File: src/rtl/seq_divider_8by4.sv
// Sequential 8-bit by 4-bit unsigned restoring divider.
// One quotient bit per cycle, MSB first; a zero divisor short-cuts straight to DONE.
module seq_divider_8by4 (
  input  logic       clk,
  input  logic       rst,
  input  logic       start,
  input  logic [7:0] dividend,
  input  logic [3:0] divisor,
  output logic       busy,
  output logic       done,
  output logic [7:0] quotient,
  output logic [3:0] remainder,
  output logic       div_by_zero
);

  typedef enum logic [1:0] {IDLE, CALC, DONE} state_t;

  state_t      state, state_nxt;
  logic [7:0]  dvd_sh;
  logic [3:0]  dvs_r;
  logic [4:0]  prem;
  logic [7:0]  quo_sh;
  logic [2:0]  cnt;
  logic [4:0]  prem_nxt;
  logic        qbit;

  // One restoring step: returns {quotient bit, new partial remainder}.
  // The remainder entering a step is always < divisor <= 15, so the shifted
  // trial value stays below 31 and fits the 5-bit partial remainder.
  function automatic logic [5:0] restore_step(input logic [4:0] pr,
                                              input logic       din,
                                              input logic [3:0] d);
    logic [4:0] trial;
    trial = {pr[3:0], din};
    if (trial >= {1'b0, d})
      return {1'b1, trial - {1'b0, d}};
    else
      return {1'b0, trial};
  endfunction

  always_comb begin
    {qbit, prem_nxt} = restore_step(prem, dvd_sh[7], dvs_r);
  end

  always_ff @(posedge clk) begin
    if (rst) state <= IDLE;
    else     state <= state_nxt;
  end

  always_comb begin
    state_nxt = state;
    unique case (state)
      IDLE: if (start) state_nxt = (divisor == 4'd0) ? DONE : CALC;
      CALC: if (cnt == 3'd0) state_nxt = DONE;
      DONE: state_nxt = IDLE;
      default: state_nxt = IDLE;
    endcase
  end

  always_comb begin
    busy = (state != IDLE);
    done = (state == DONE);
  end

  always_ff @(posedge clk) begin
    if (rst) begin
      dvd_sh      <= 8'd0;
      dvs_r       <= 4'd0;
      prem        <= 5'd0;
      quo_sh      <= 8'd0;
      cnt         <= 3'd0;
      quotient    <= 8'd0;
      remainder   <= 4'd0;
      div_by_zero <= 1'b0;
    end else begin
      unique case (state)
        IDLE: begin
          if (start) begin
            dvd_sh <= dividend;
            dvs_r  <= divisor;
            prem   <= 5'd0;
            quo_sh <= 8'd0;
            cnt    <= 3'd7;
            if (divisor == 4'd0) begin
              quotient    <= 8'hFF;
              remainder   <= 4'd0;
              div_by_zero <= 1'b1;
            end
          end
        end
        CALC: begin
          prem   <= prem_nxt;
          dvd_sh <= {dvd_sh[6:0], 1'b0};
          quo_sh <= {quo_sh[6:0], qbit};
          cnt    <= cnt - 3'd1;
          if (cnt == 3'd0) begin
            quotient    <= {quo_sh[6:0], qbit};
            remainder   <= prem_nxt[3:0];
            div_by_zero <= 1'b0;
          end
        end
        default: ;
      endcase
    end
  end

endmodule

File: config.mk
export PLATFORM = asap7
export DESIGN_NAME = seq_divider_8by4
export DESIGN_NICKNAME = d
export VERILOG_FILES = /design/src/rtl/seq_divider_8by4.sv
export SDC_FILE = /design/constraint.sdc
export NUM_CORES = 1
export LEC_CHECK = 0
export ABC_AREA = 1
export BUFFER_PORTS_ARGS = -buffer_cell BUFx4_ASAP7_75t_R
export CORE_MARGIN = 1
export CORE_UTILIZATION = 45
export CORNER = TC
export CTS_BUF_LIST = BUFx4_ASAP7_75t_R
export DETAILED_ROUTE_END_ITERATION = 10
export PLACE_DENSITY = 0.69
export SYNTH_ARGS = -nofsm -noshare
export SYNTH_HDL_FRONTEND = slang
export SYNTH_SLANG_ARGS = --single-unit
File: constraint.sdc
# times in ps, capacitances in fF
create_clock -name clk -period 331 [get_ports clk]
set_input_delay 49.65 -clock clk [delete_from_list [all_inputs] [get_ports clk]]
set_output_delay 49.65 -clock clk [all_outputs]
set_load 10 [all_outputs]
==> summary.txt, run 1 <==
Worst setup path
  • Crit path buf inv count: 2
  • Startpoint types: flop
  • CP arrival: 253 ps
  • WS Path Type: reg2out
  • CP max-delay cell: DFFHQNx1
  • Cell family with most CP delay: flip-flops
  • Flop-to-flop setup slack: 44 ps
  • Worst-path fanout max: 11
  • CP required: 281 ps
  • Crit-path max cell delay: 89 ps
  • Nature of the critical path endpoint: primary output
  • Cell Chain, Critical Path: AND2x2, INVx1, BUFx4

Synthesis
  • Netlist Area Pre-Place: 29.9 sq um
  • Synthesis-stage register bit count: 41
  • Post-synth top area cell: DFFHQNx1
  • Post-Syn Nets: 262
  • Top-area cell type share of the netlist area: 0.400
  • Yosys warning total: 1
  • Register area share after synthesis: 0.400
  • Syn Area/Cell: 0.122 sq um
  • Dominant cells by area after synthesis: DFFHQNx1 (40%), NOR2x1 (7.3%), NAND2x1 (6.7%), AOI21x1 (6.6%), INVx1 (6.1%)
  • Synth Instances: 246
  • Yosys cell types: 25

Drt
  • Remaining DRCs: 0
  • Antenna Nets Post-Route: 0
  • DR WL/cell: 1.42 um
  • Initial DRT Pass Iterations: 4
  • Vias per inst: 5.98
  • DR vias: 1980
  • Drt total wl: 471 um
  • Initial DRC count: 23

Layout
  • Antenna cell count: 0
  • Design Area, Final: 34.4 sq um
  • Synth-to-Final Area Change: 15.1%
  • FF+latch area: 12.0 sq um
  • Fill cells: 374
  • Most frequent cells in the layout: INVx1 (42), DFFHQNx1 (41), BUFx4 (34)
  • Nets: 290
  • Share of layout cells above drive strength 1: 0.293
  • Area of the multi-input gates: 14.8 sq um
  • Commonest non-fill, non-tap cell in the layout: INVx1

Power
  • Psw: 0.141 mW
  • Clock group share of total power: 0.183
  • Sw Share: 0.358
  • Register share of total power: 0.459
  • P per Cell Area: 11400 nW/um^2
  • Logic pwr share: 0.358
  • Max IR drop VDD: 2460 uV
  • Pint: 0.253 mW
  • Leakage: 29.4 nW

Die
  • Initial Utilization: 0.472
  • Width of the chip: 10.2 um
  • Io pins: 30
  • CORE AREA: 63.4 sq um
  • Die span in y: 10.2 um
  • Die area: 103 sq um
  • FP Rows: 29

Global routing
  • Vias in the first global route: 1917
  • Global route overflow: 0
  • First-pass GRT wire length: 809 um
  • Pin count of the biggest net entering global routing: 29
  • Tot GR Track Use: 0.0611

Min path
  • Hold Crit Class: in2reg

STA
  • Setup_tns: 0 ps
  • Clock skew: 2.73 ps
  • Min cycle time layout: 303 ps
  • Final Hold Vio Count: 0
  • Relative slew slack: 0.562
  • RSZ-0062 raised after global routing: no
  • Final period utilization: 0.915
  • Final setup fails: 0
  • Count of pins over their slew limit: 0
  • Fmax: 3300 MHz
  • Worst slew pin tran: 140 ps

Place
  • Placed cell area: 33.9 sq um
  • Post-DP HPWL: 355 um
  • PortBufs: 29
  • Global placement routability congestion: 0.508

CTS
  • Worst-Skew Late Latency: 55 ps
  • Clock-pin slew on the worst setup and hold paths: 23 ps
  • CTS Buf Count: 5
  • Number of setup buffers added after CTS: 0
  • Hold_buf cts: 0
  • Htree depth: 2
  • Post-CTS sizing: 0
  • Clock sinks: 41
  • Root Driver: BUFx4
  • Clock buffer depth: 2
  • TritonCTS clock tree: done

Status
  • Status: finished clean

Run
  • Max-capacitance violation count: 0
## routing by layer
metal / track usage / wire [um] / part of all wire
M2: 0.140 / 202 / 0.43
M3: 0.115 / 213 / 0.45
M4: 0.0185 / 32 / 0.068
M5: 0.0252 / 22 / 0.047
M6: 0 / 0 / 0
M7: 0 / 0 / 0
## cell families after synthesis
| group | Yosys count | share of synthesized area |
|---|---|---|
| compound gates | 72 | 0.259 |
| xor+xnor | 4 | 0.0214 |
| fa+ha+maj | 1 | 0.00682 |
| buf+inv | 58 | 0.104 |
| flops | 41 | 0.400 |
| simple gates | 70 | 0.209 |
## cell usage after synthesis
master,n
OR4x1,1
OAI21x1,7
NAND2x2,2
AND3x1,2
XOR2x2,2
BUFx3,1
NOR2x1,25
AO32x1,7
INVx1,42
BUFx2,8
AOI21x1,17
XNOR2x2,2
AND2x2,11
AO21x1,20
DFFHQNx1,41
AOI211x1,1
OA21x2,8
OA211x2,11
INVx4,1
FAx1,1
NAND2x1,23
OR3x1,6
AO21x2,1
INVx2,4
BUFx6f,2
## flip-flops by register name (all words and copies together) (netlist names)
| register | cells |
|---|---|
| dvd_sh | 8 |
| cnt | 3 |
| quotient | 8 |
| quo_sh | 7 |
| prem | 4 |
| dvs_r | 4 |
| div_by_zero | 1 |
| remainder | 4 |
| state | 2 |
## layout make-up
class                           instances  share of cell area
Clock inverter                          1             0.00169
Inverter                               47              0.0627
Tap cell                               58              0.0491
Clock buffer                            5              0.0148
Multi-Input combinational cell        147               0.431
Timing Repair Buffer                   32              0.0936
Sequential cell                        41               0.347
## worst paths after layout
path | end | start | depth (start not counted)
setup / recovery | busy | state[1] | 3
hold / removal | quotient[1] | rst | 2
setup reg to reg | div_by_zero | state[1] | 8
hold reg to reg | quotient[0] | quotient[0] | 1
## power groups by stage
stage / logic [mW] / registers, mW / clock network (mW)
global route: 0.148 / 0.182 / 0.0769
CTS: 0.142 / 0.181 / 0.0735
detailed placement: 0.142 / 0.187 / 0
finish: 0.141 / 0.181 / 0.0722
global placement: 0.141 / 0.187 / 0
floorplan: 0.120 / 0.185 / 0
## stage by stage
step	worst slack (ps)	utilization	std cells	power, mW	hold slack [ps]
final	28.2	0.543	331	0.394	27.6
after global routing	18.6	0.543	331	0.406	27.5
after CTS	27.0	0.543	331	0.397	27.3
after detailed placement	46.0	0.534	325	0.329	59.2
after global placement	51.0	0.534	325	0.328	58.9
after floorplan	74.7	-	246	0.305	56.5
No activity file was read; power rests on OpenSTA's default activity.
==> run 2, diff against run 1 <==
--- a/config.mk
+++ b/config.mk
@@ -12,7 +12,7 @@
 export CORNER = TC
 export CTS_BUF_LIST = BUFx4_ASAP7_75t_R
 export DETAILED_ROUTE_END_ITERATION = 10
-export PLACE_DENSITY = 0.69
+export PLACE_DENSITY = 0.66
 export SYNTH_ARGS = -nofsm -noshare
 export SYNTH_HDL_FRONTEND = slang
 export SYNTH_SLANG_ARGS = --single-unit
==> run 2 against run 1 <==
Compared with the run above:
- first-iteration DRC count up 22%
- clock power up 7.1%
- sequential power about the same
- die area unchanged
- fmax up 7.2%
- critical path depth unchanged
- sequential share of layout area down 0.25 points
- worst setup slack better by 20 ps
- wire length up 2.1%
- final cell count up 0.91%
- register-to-register slack better by 9 ps
- highest routed layer unchanged
==> summary.txt, run 2 (synthesized netlist as in run 1, its figures left out) <==
Status
  • Status: finished clean

Die
  • CORE AREA: 63.4 sq um (unchanged)
  • Die span in y: 10.2 um (unchanged)
  • Io pins: 30 (unchanged)
  • Width of the chip: 10.2 um (unchanged)
  • Die area: 103 sq um (unchanged)
  • FP Rows: 29 (unchanged)
  • Initial Utilization: 0.472 (unchanged)

Layout
  • Share of layout cells above drive strength 1: 0.301 (+0.00768)
  • Registers with the most flip-flops: dvd_sh: 8 flops, quotient: 8 flops, quo_sh: 7 flops
  • Synth-to-Final Area Change: 15.9%
  • Commonest non-fill, non-tap cell in the layout: INVx1
  • Antenna cell count: 0 (unchanged)
  • Most frequent cells in the layout: INVx1 (42), DFFHQNx1 (41), BUFx4 (34)
  • Nets: 292 (+0.69%)
  • Final std cells w/o fill: 334 (+0.91%)

CTS
  • TritonCTS clock tree: done
  • Clock-pin slew on the worst setup and hold paths: 25 ps (+2 ps)
  • Number of setup buffers added after CTS: 0 (unchanged)
  • Clock sinks: 41 (unchanged)
  • Worst-Skew Late Latency: 56 ps (about the same)
  • Root Driver: BUFx4
  • Post-CTS sizing: 0 (unchanged)
  • Hold_buf cts: 0 (unchanged)
  • Htree depth: 2 (unchanged)
  • Clock buffer depth: 2 (unchanged)
  • CTS Buf Count: 5 (unchanged)

STA
  • RSZ-0062 raised after global routing: no
  • Final Hold Vio Count: 0 (unchanged)
  • Fmax: 3540 MHz (+7.2%)
  • Count of pins over their slew limit: 0 (unchanged)
  • Final period utilization: 0.853 (-0.0616)
  • Relative slew slack: 0.533 (-0.0292)
  • Min cycle time layout: 282 ps (-20.4 ps)
  • Worst slew pin tran: 150 ps (+9.33 ps)
  • Final hold slack: 38.6 ps (+11.0 ps)
  • Setup_tns: 0 ps (unchanged)
  • Final setup fails: 0 (unchanged)
  • Clock skew: 3.89 ps (+1.16 ps)

Run
  • Max-capacitance violation count: 0 (unchanged)

Global routing
  • Tot GR Track Use: 0.0632 (+0.00210)
  • Global route overflow: 0 (unchanged)
  • Vias in the first global route: 1918 (+0.052%)
  • First-pass GRT wire length: 823 um (+1.7%)
  • Pin count of the biggest net entering global routing: 29 (unchanged)

Min path
  • Hold Crit Class: in2reg
  • Hold_sp: dividend[0]
  • Worst Hold Endpoint: dvd_sh[0]
  • Hold depth: 3 (+1)

Worst setup path
  • FF-to-FF End: div_by_zero
  • WS Path Type: reg2out
  • Reg2Reg Depth: 8 (unchanged)
  • CP required: 281 ps (about the same)
  • R2r startpoint: state[0]
  • Nature of the critical path endpoint: primary output
  • Worst-path fanout max: 5 (-6)
  • Startpoint types: flop
  • Flop-to-flop setup slack: 53 ps (+9 ps)
  • CP arrival: 233 ps (-20 ps)

Drt
  • WL M3: 212 um (-0.47%)
  • DR WL M4: 36 um (+13%)
  • Initial DRT Pass Iterations: 4 (unchanged)
  • Vias per inst: 5.95 (-0.60%)
  • DR WL/cell: 1.44 um (+1.2%)
  • Remaining DRCs: 0 (unchanged)
  • Drt total wl: 481 um (+2.1%)
  • DR vias: 1986 (+0.30%)
  • M2 wire length: 207 um (+2.5%)
  • Antenna Nets Post-Route: 0 (unchanged)
  • Initial DRC count: 28 (+22%)

Power
  • Clock group share of total power: 0.193 (+0.010)
  • Max IR drop VDD: 2370 uV (-3.3%)
  • Leakage: 29.8 nW (+1.2%)
  • Sw Share: 0.363 (+0.00478)
  • Psw: 0.145 mW (+2.8%)
  • Logic pwr share: 0.356 (-0.002)
  • Pint: 0.255 mW (+0.67%)
  • P per Cell Area: 11500 nW/um^2 (+0.70%)
  • Register share of total power: 0.451 (-0.008)

Place
  • Inst Count DP: 327 (+0.62%)
  • PortBufs: 29 (unchanged)
  • Global placement routability congestion: 0.517 (+1.6%)
  • Post-DP HPWL: 355 um (unchanged)
-- run 2: metrics by stage --
stage	total power, mW	util	cell area, sq um	setup slack (ps)
final	0.400	0.547	34.7	48.6
after global routing	0.413	0.547	34.7	39.9
after detailed placement	0.330	0.537	34.0	50.4
after CTS	0.402	0.547	34.7	47.6
after global placement	0.329	0.537	34.0	51.9
after floorplan	0.305	-	29.9	74.7
-- run 2: per-layer routing --
metal | vias up | global-route usage | share of wire
M5 | 0 | 0.0277 | 0.050
M4 | 26 | 0.0230 | 0.075
M2 | 1040 | 0.140 | 0.43
M1 | 844 | - | -
M6 | 0 | 0 | 0
M7 | - | 0 | 0
M3 | 76 | 0.120 | 0.44
-- run 2: worst max-delay path, stage by stage, from the launching register on --
cell	delay (ps)
DFFHQNx1	75
AND2x2	37
INVx1	21
BUFx4	41
-- run 2: how the worst max path moves through the flow --
stage	end	cells past startpoint	slack, ps	startpoint
after floorplan	quotient[1]	9	75	state[0]
after global placement	div_by_zero	9	52	start
after detailed placement	div_by_zero	9	50	start
after CTS	busy	3	48	state[1]
after global routing	busy	3	40	state[1]
final	busy	3	49	state[1]
-- run 2: area by class of cell --
| cell class | instances | area (sq um) |
|---|---|---|
| fill | 357 | 28.7 |
| sequential | 41 | 12.0 |
| clock buffer | 5 | 0.510 |
| tap | 58 | 1.69 |
| inverter | 47 | 2.16 |
| clock inverter | 2 | 0.131 |
| timing repair buffer | 34 | 3.40 |
| multi-input combinational | 147 | 14.8 |
-- run 2: power by group through the flow --
stage	Clock (mW)	Sequential (mW)	Combinational, mW
finish	0.0773	0.180	0.142
global route	0.0825	0.181	0.149
CTS	0.0785	0.180	0.143
detailed placement	0	0.187	0.143
global placement	0	0.186	0.143
floorplan	0	0.185	0.120
==> run 3, diff against run 2 <==
--- a/config.mk
+++ b/config.mk
@@ -7,12 +7,14 @@
 export LEC_CHECK = 0
 export ABC_AREA = 1
 export BUFFER_PORTS_ARGS = -buffer_cell BUFx4_ASAP7_75t_R
+export CELL_PAD_IN_SITES_DETAIL_PLACEMENT = 1
+export CELL_PAD_IN_SITES_GLOBAL_PLACEMENT = 1
 export CORE_MARGIN = 1
 export CORE_UTILIZATION = 45
 export CORNER = TC
 export CTS_BUF_LIST = BUFx4_ASAP7_75t_R
 export DETAILED_ROUTE_END_ITERATION = 10
-export PLACE_DENSITY = 0.66
+export PLACE_DENSITY_LB_ADDON = 0.1
 export SYNTH_ARGS = -nofsm -noshare
 export SYNTH_HDL_FRONTEND = slang
 export SYNTH_SLANG_ARGS = --single-unit
==> run 3 against run 2 <==
Compared with the run above:
- sequential cell count stayed put
- highest routed layer unchanged
- largest cell class unchanged
- critical path type unchanged
- cell area is 0.25% lower
- clock skew is 0.34 ps lower
==> summary.txt, run 3 (synthesized netlist as in run 1, its figures left out) <==
Die
  • Die span in y: 10.2 um (unchanged)
  • Die area: 103 sq um (unchanged)
  • Width of the chip: 10.2 um (unchanged)
  • Initial Utilization: 0.472 (unchanged)
  • CORE AREA: 63.4 sq um (unchanged)
  • Io pins: 30 (unchanged)
  • FP Rows: 29 (unchanged)

Global routing
  • Global route overflow: 0 (unchanged)
  • Vias in the first global route: 1974 (+2.9%)
  • Tot GR Track Use: 0.0686 (+0.00545)
  • Pin count of the biggest net entering global routing: 29 (unchanged)
  • First-pass GRT wire length: 890 um (+8.1%)

Power
  • Max IR drop VDD: 2060 uV (-13%)
  • Leakage: 29.6 nW (-0.60%)
  • Psw: 0.149 mW (+2.7%)
  • P per Cell Area: 11700 nW/um^2 (+1.4%)
  • Register share of total power: 0.447 (-0.004)
  • Sw Share: 0.368 (+0.00545)
  • Logic pwr share: 0.351 (-0.005)
  • Pint: 0.255 mW (+0.31%)
  • Clock group share of total power: 0.201 (+0.008)

Drt
  • WL M3: 265 um (+25%)
  • Remaining DRCs: 0 (unchanged)
  • DR vias: 2012 (+1.3%)
  • Initial DRC count: 29 (+3.6%)
  • M2 wire length: 214 um (+3.4%)
  • Drt total wl: 525 um (+9.1%)
  • DR WL M4: 27 um (-25%)
  • Antenna Nets Post-Route: 0 (unchanged)
  • Initial DRT Pass Iterations: 2 (-2)
  • Vias per inst: 6.04 (+1.6%)
  • DR WL/cell: 1.58 um (+9.5%)

Worst setup path
  • R2r startpoint: state[1]
  • FF-to-FF End: div_by_zero
  • CP arrival: 256 ps (+23 ps)
  • Setup crit end: busy
  • Nature of the critical path endpoint: primary output
  • Worst-path fanout max: 11 (+6)
  • CP required: 281 ps (about the same)
  • Reg2Reg Depth: 8 (unchanged)
  • Crit path from: state[1]
  • WS Path Type: reg2out
  • Flop-to-flop setup slack: 42 ps (-11 ps)
  • Startpoint types: flop

CTS
  • Clock-pin slew on the worst setup and hold paths: 26 ps (+2 ps)
  • Root Driver: BUFx4
  • TritonCTS clock tree: done
  • CTS Buf Count: 5 (unchanged)
  • Number of setup buffers added after CTS: 0 (unchanged)
  • Worst-Skew Late Latency: 57 ps (about the same)
  • Hold_buf cts: 0 (unchanged)
  • Clock sinks: 41 (unchanged)
  • Htree depth: 2 (unchanged)
  • Post-CTS sizing: 0 (unchanged)
  • Clock buffer depth: 2 (unchanged)

STA
  • Final period utilization: 0.923 (+0.0697)
  • Count of pins over their slew limit: 0 (unchanged)
  • Worst slew pin tran: 143 ps (-6.58 ps)
  • Setup_tns: 0 ps (unchanged)
  • Final Hold Vio Count: 0 (unchanged)
  • RSZ-0062 raised after global routing: no
  • Fmax: 3270 MHz (-7.6%)
  • Min cycle time layout: 306 ps (+23.1 ps)
  • Relative slew slack: 0.553 (+0.0206)
  • Final setup fails: 0 (unchanged)
  • Clock skew: 3.56 ps (-0.337 ps)

Layout
  • Final core utilization: 0.546 (-0.00138)
  • Antenna cell count: 0 (unchanged)
  • Most frequent cells in the layout: INVx1 (42), DFFHQNx1 (41), BUFx4 (34)
  • Share of layout cells above drive strength 1: 0.298 (-0.00254)
  • Synth-to-Final Area Change: 15.6%
  • Registers with the most flip-flops: dvd_sh: 8 flops, quotient: 8 flops, quo_sh: 7 flops
  • Fill cells: 471 (+32%)
  • Nets: 290 (-0.68%)
  • Commonest non-fill, non-tap cell in the layout: INVx1

Place
  • PortBufs: 29 (unchanged)
  • Post-DP HPWL: 393 um (+11%)
  • Global placement routability congestion: 0.529 (+2.3%)

Min path
  • Hold Crit Class: in2reg
  • Hold_sp: rst

Run
  • Max-capacitance violation count: 0 (unchanged)

Status
  • Status: finished clean
## run 3: stage by stage
stage	cells	setup WS, ps	hold slack, ps	total power [mW]	cell area (sq um)
6_report	333	25.5	24.2	0.404	34.6
5_1_grt	333	16.8	24.9	0.417	34.6
4_1_cts	333	25.4	24.4	0.407	34.6
3_5_place_dp	325	43.7	59.6	0.330	33.9
3_3_place_gp	325	48.7	58.9	0.328	33.9
2_1_floorplan	246	74.7	56.5	0.305	29.9
## run 3: worst min-delay path by stage
stage,endpoint,cells past startpoint
global route,quotient[1],2
global placement,quotient[0],1
finish,quotient[1],2
CTS,quotient[1],2
floorplan,quotient[0],1
detailed placement,quotient[0],1
## run 3: layout make-up
cell class | count | area (sq um) | area share
Sequential cell | 41 | 12.0 | 0.346
Clock buffer | 5 | 0.510 | 0.0147
Inverter | 47 | 2.16 | 0.0624
Multi-Input combinational cell | 147 | 14.8 | 0.429
Clock inverter | 3 | 0.219 | 0.00632
Timing Repair Buffer | 32 | 3.22 | 0.0931
Tap cell | 58 | 1.69 | 0.0489
## run 3: per-layer routing
metal	global-route usage	share of wire	up-vias
M1	-	-	841
M6	0	0	0
M7	0	0	-
M2	0.146	0.41	1085
M4	0.0226	0.051	25
M5	0.0239	0.036	0
M3	0.141	0.50	61
## run 3: worst max-delay path, stage by stage (launching register included)
cell	delay, ps
DFFHQNx1	89
AND2x2	44
INVx1	22
BUFx4	42
## run 3: power groups by stage
stage          Sequential [mW]  Combinational [mW]  Clock (mW)
2_1_floorplan            0.185               0.120           0
3_3_place_gp             0.187               0.142           0
3_5_place_dp             0.187               0.143           0
4_1_cts                  0.181               0.143      0.0831
5_1_grt                  0.182               0.148      0.0868
6_report                 0.181               0.142      0.0814
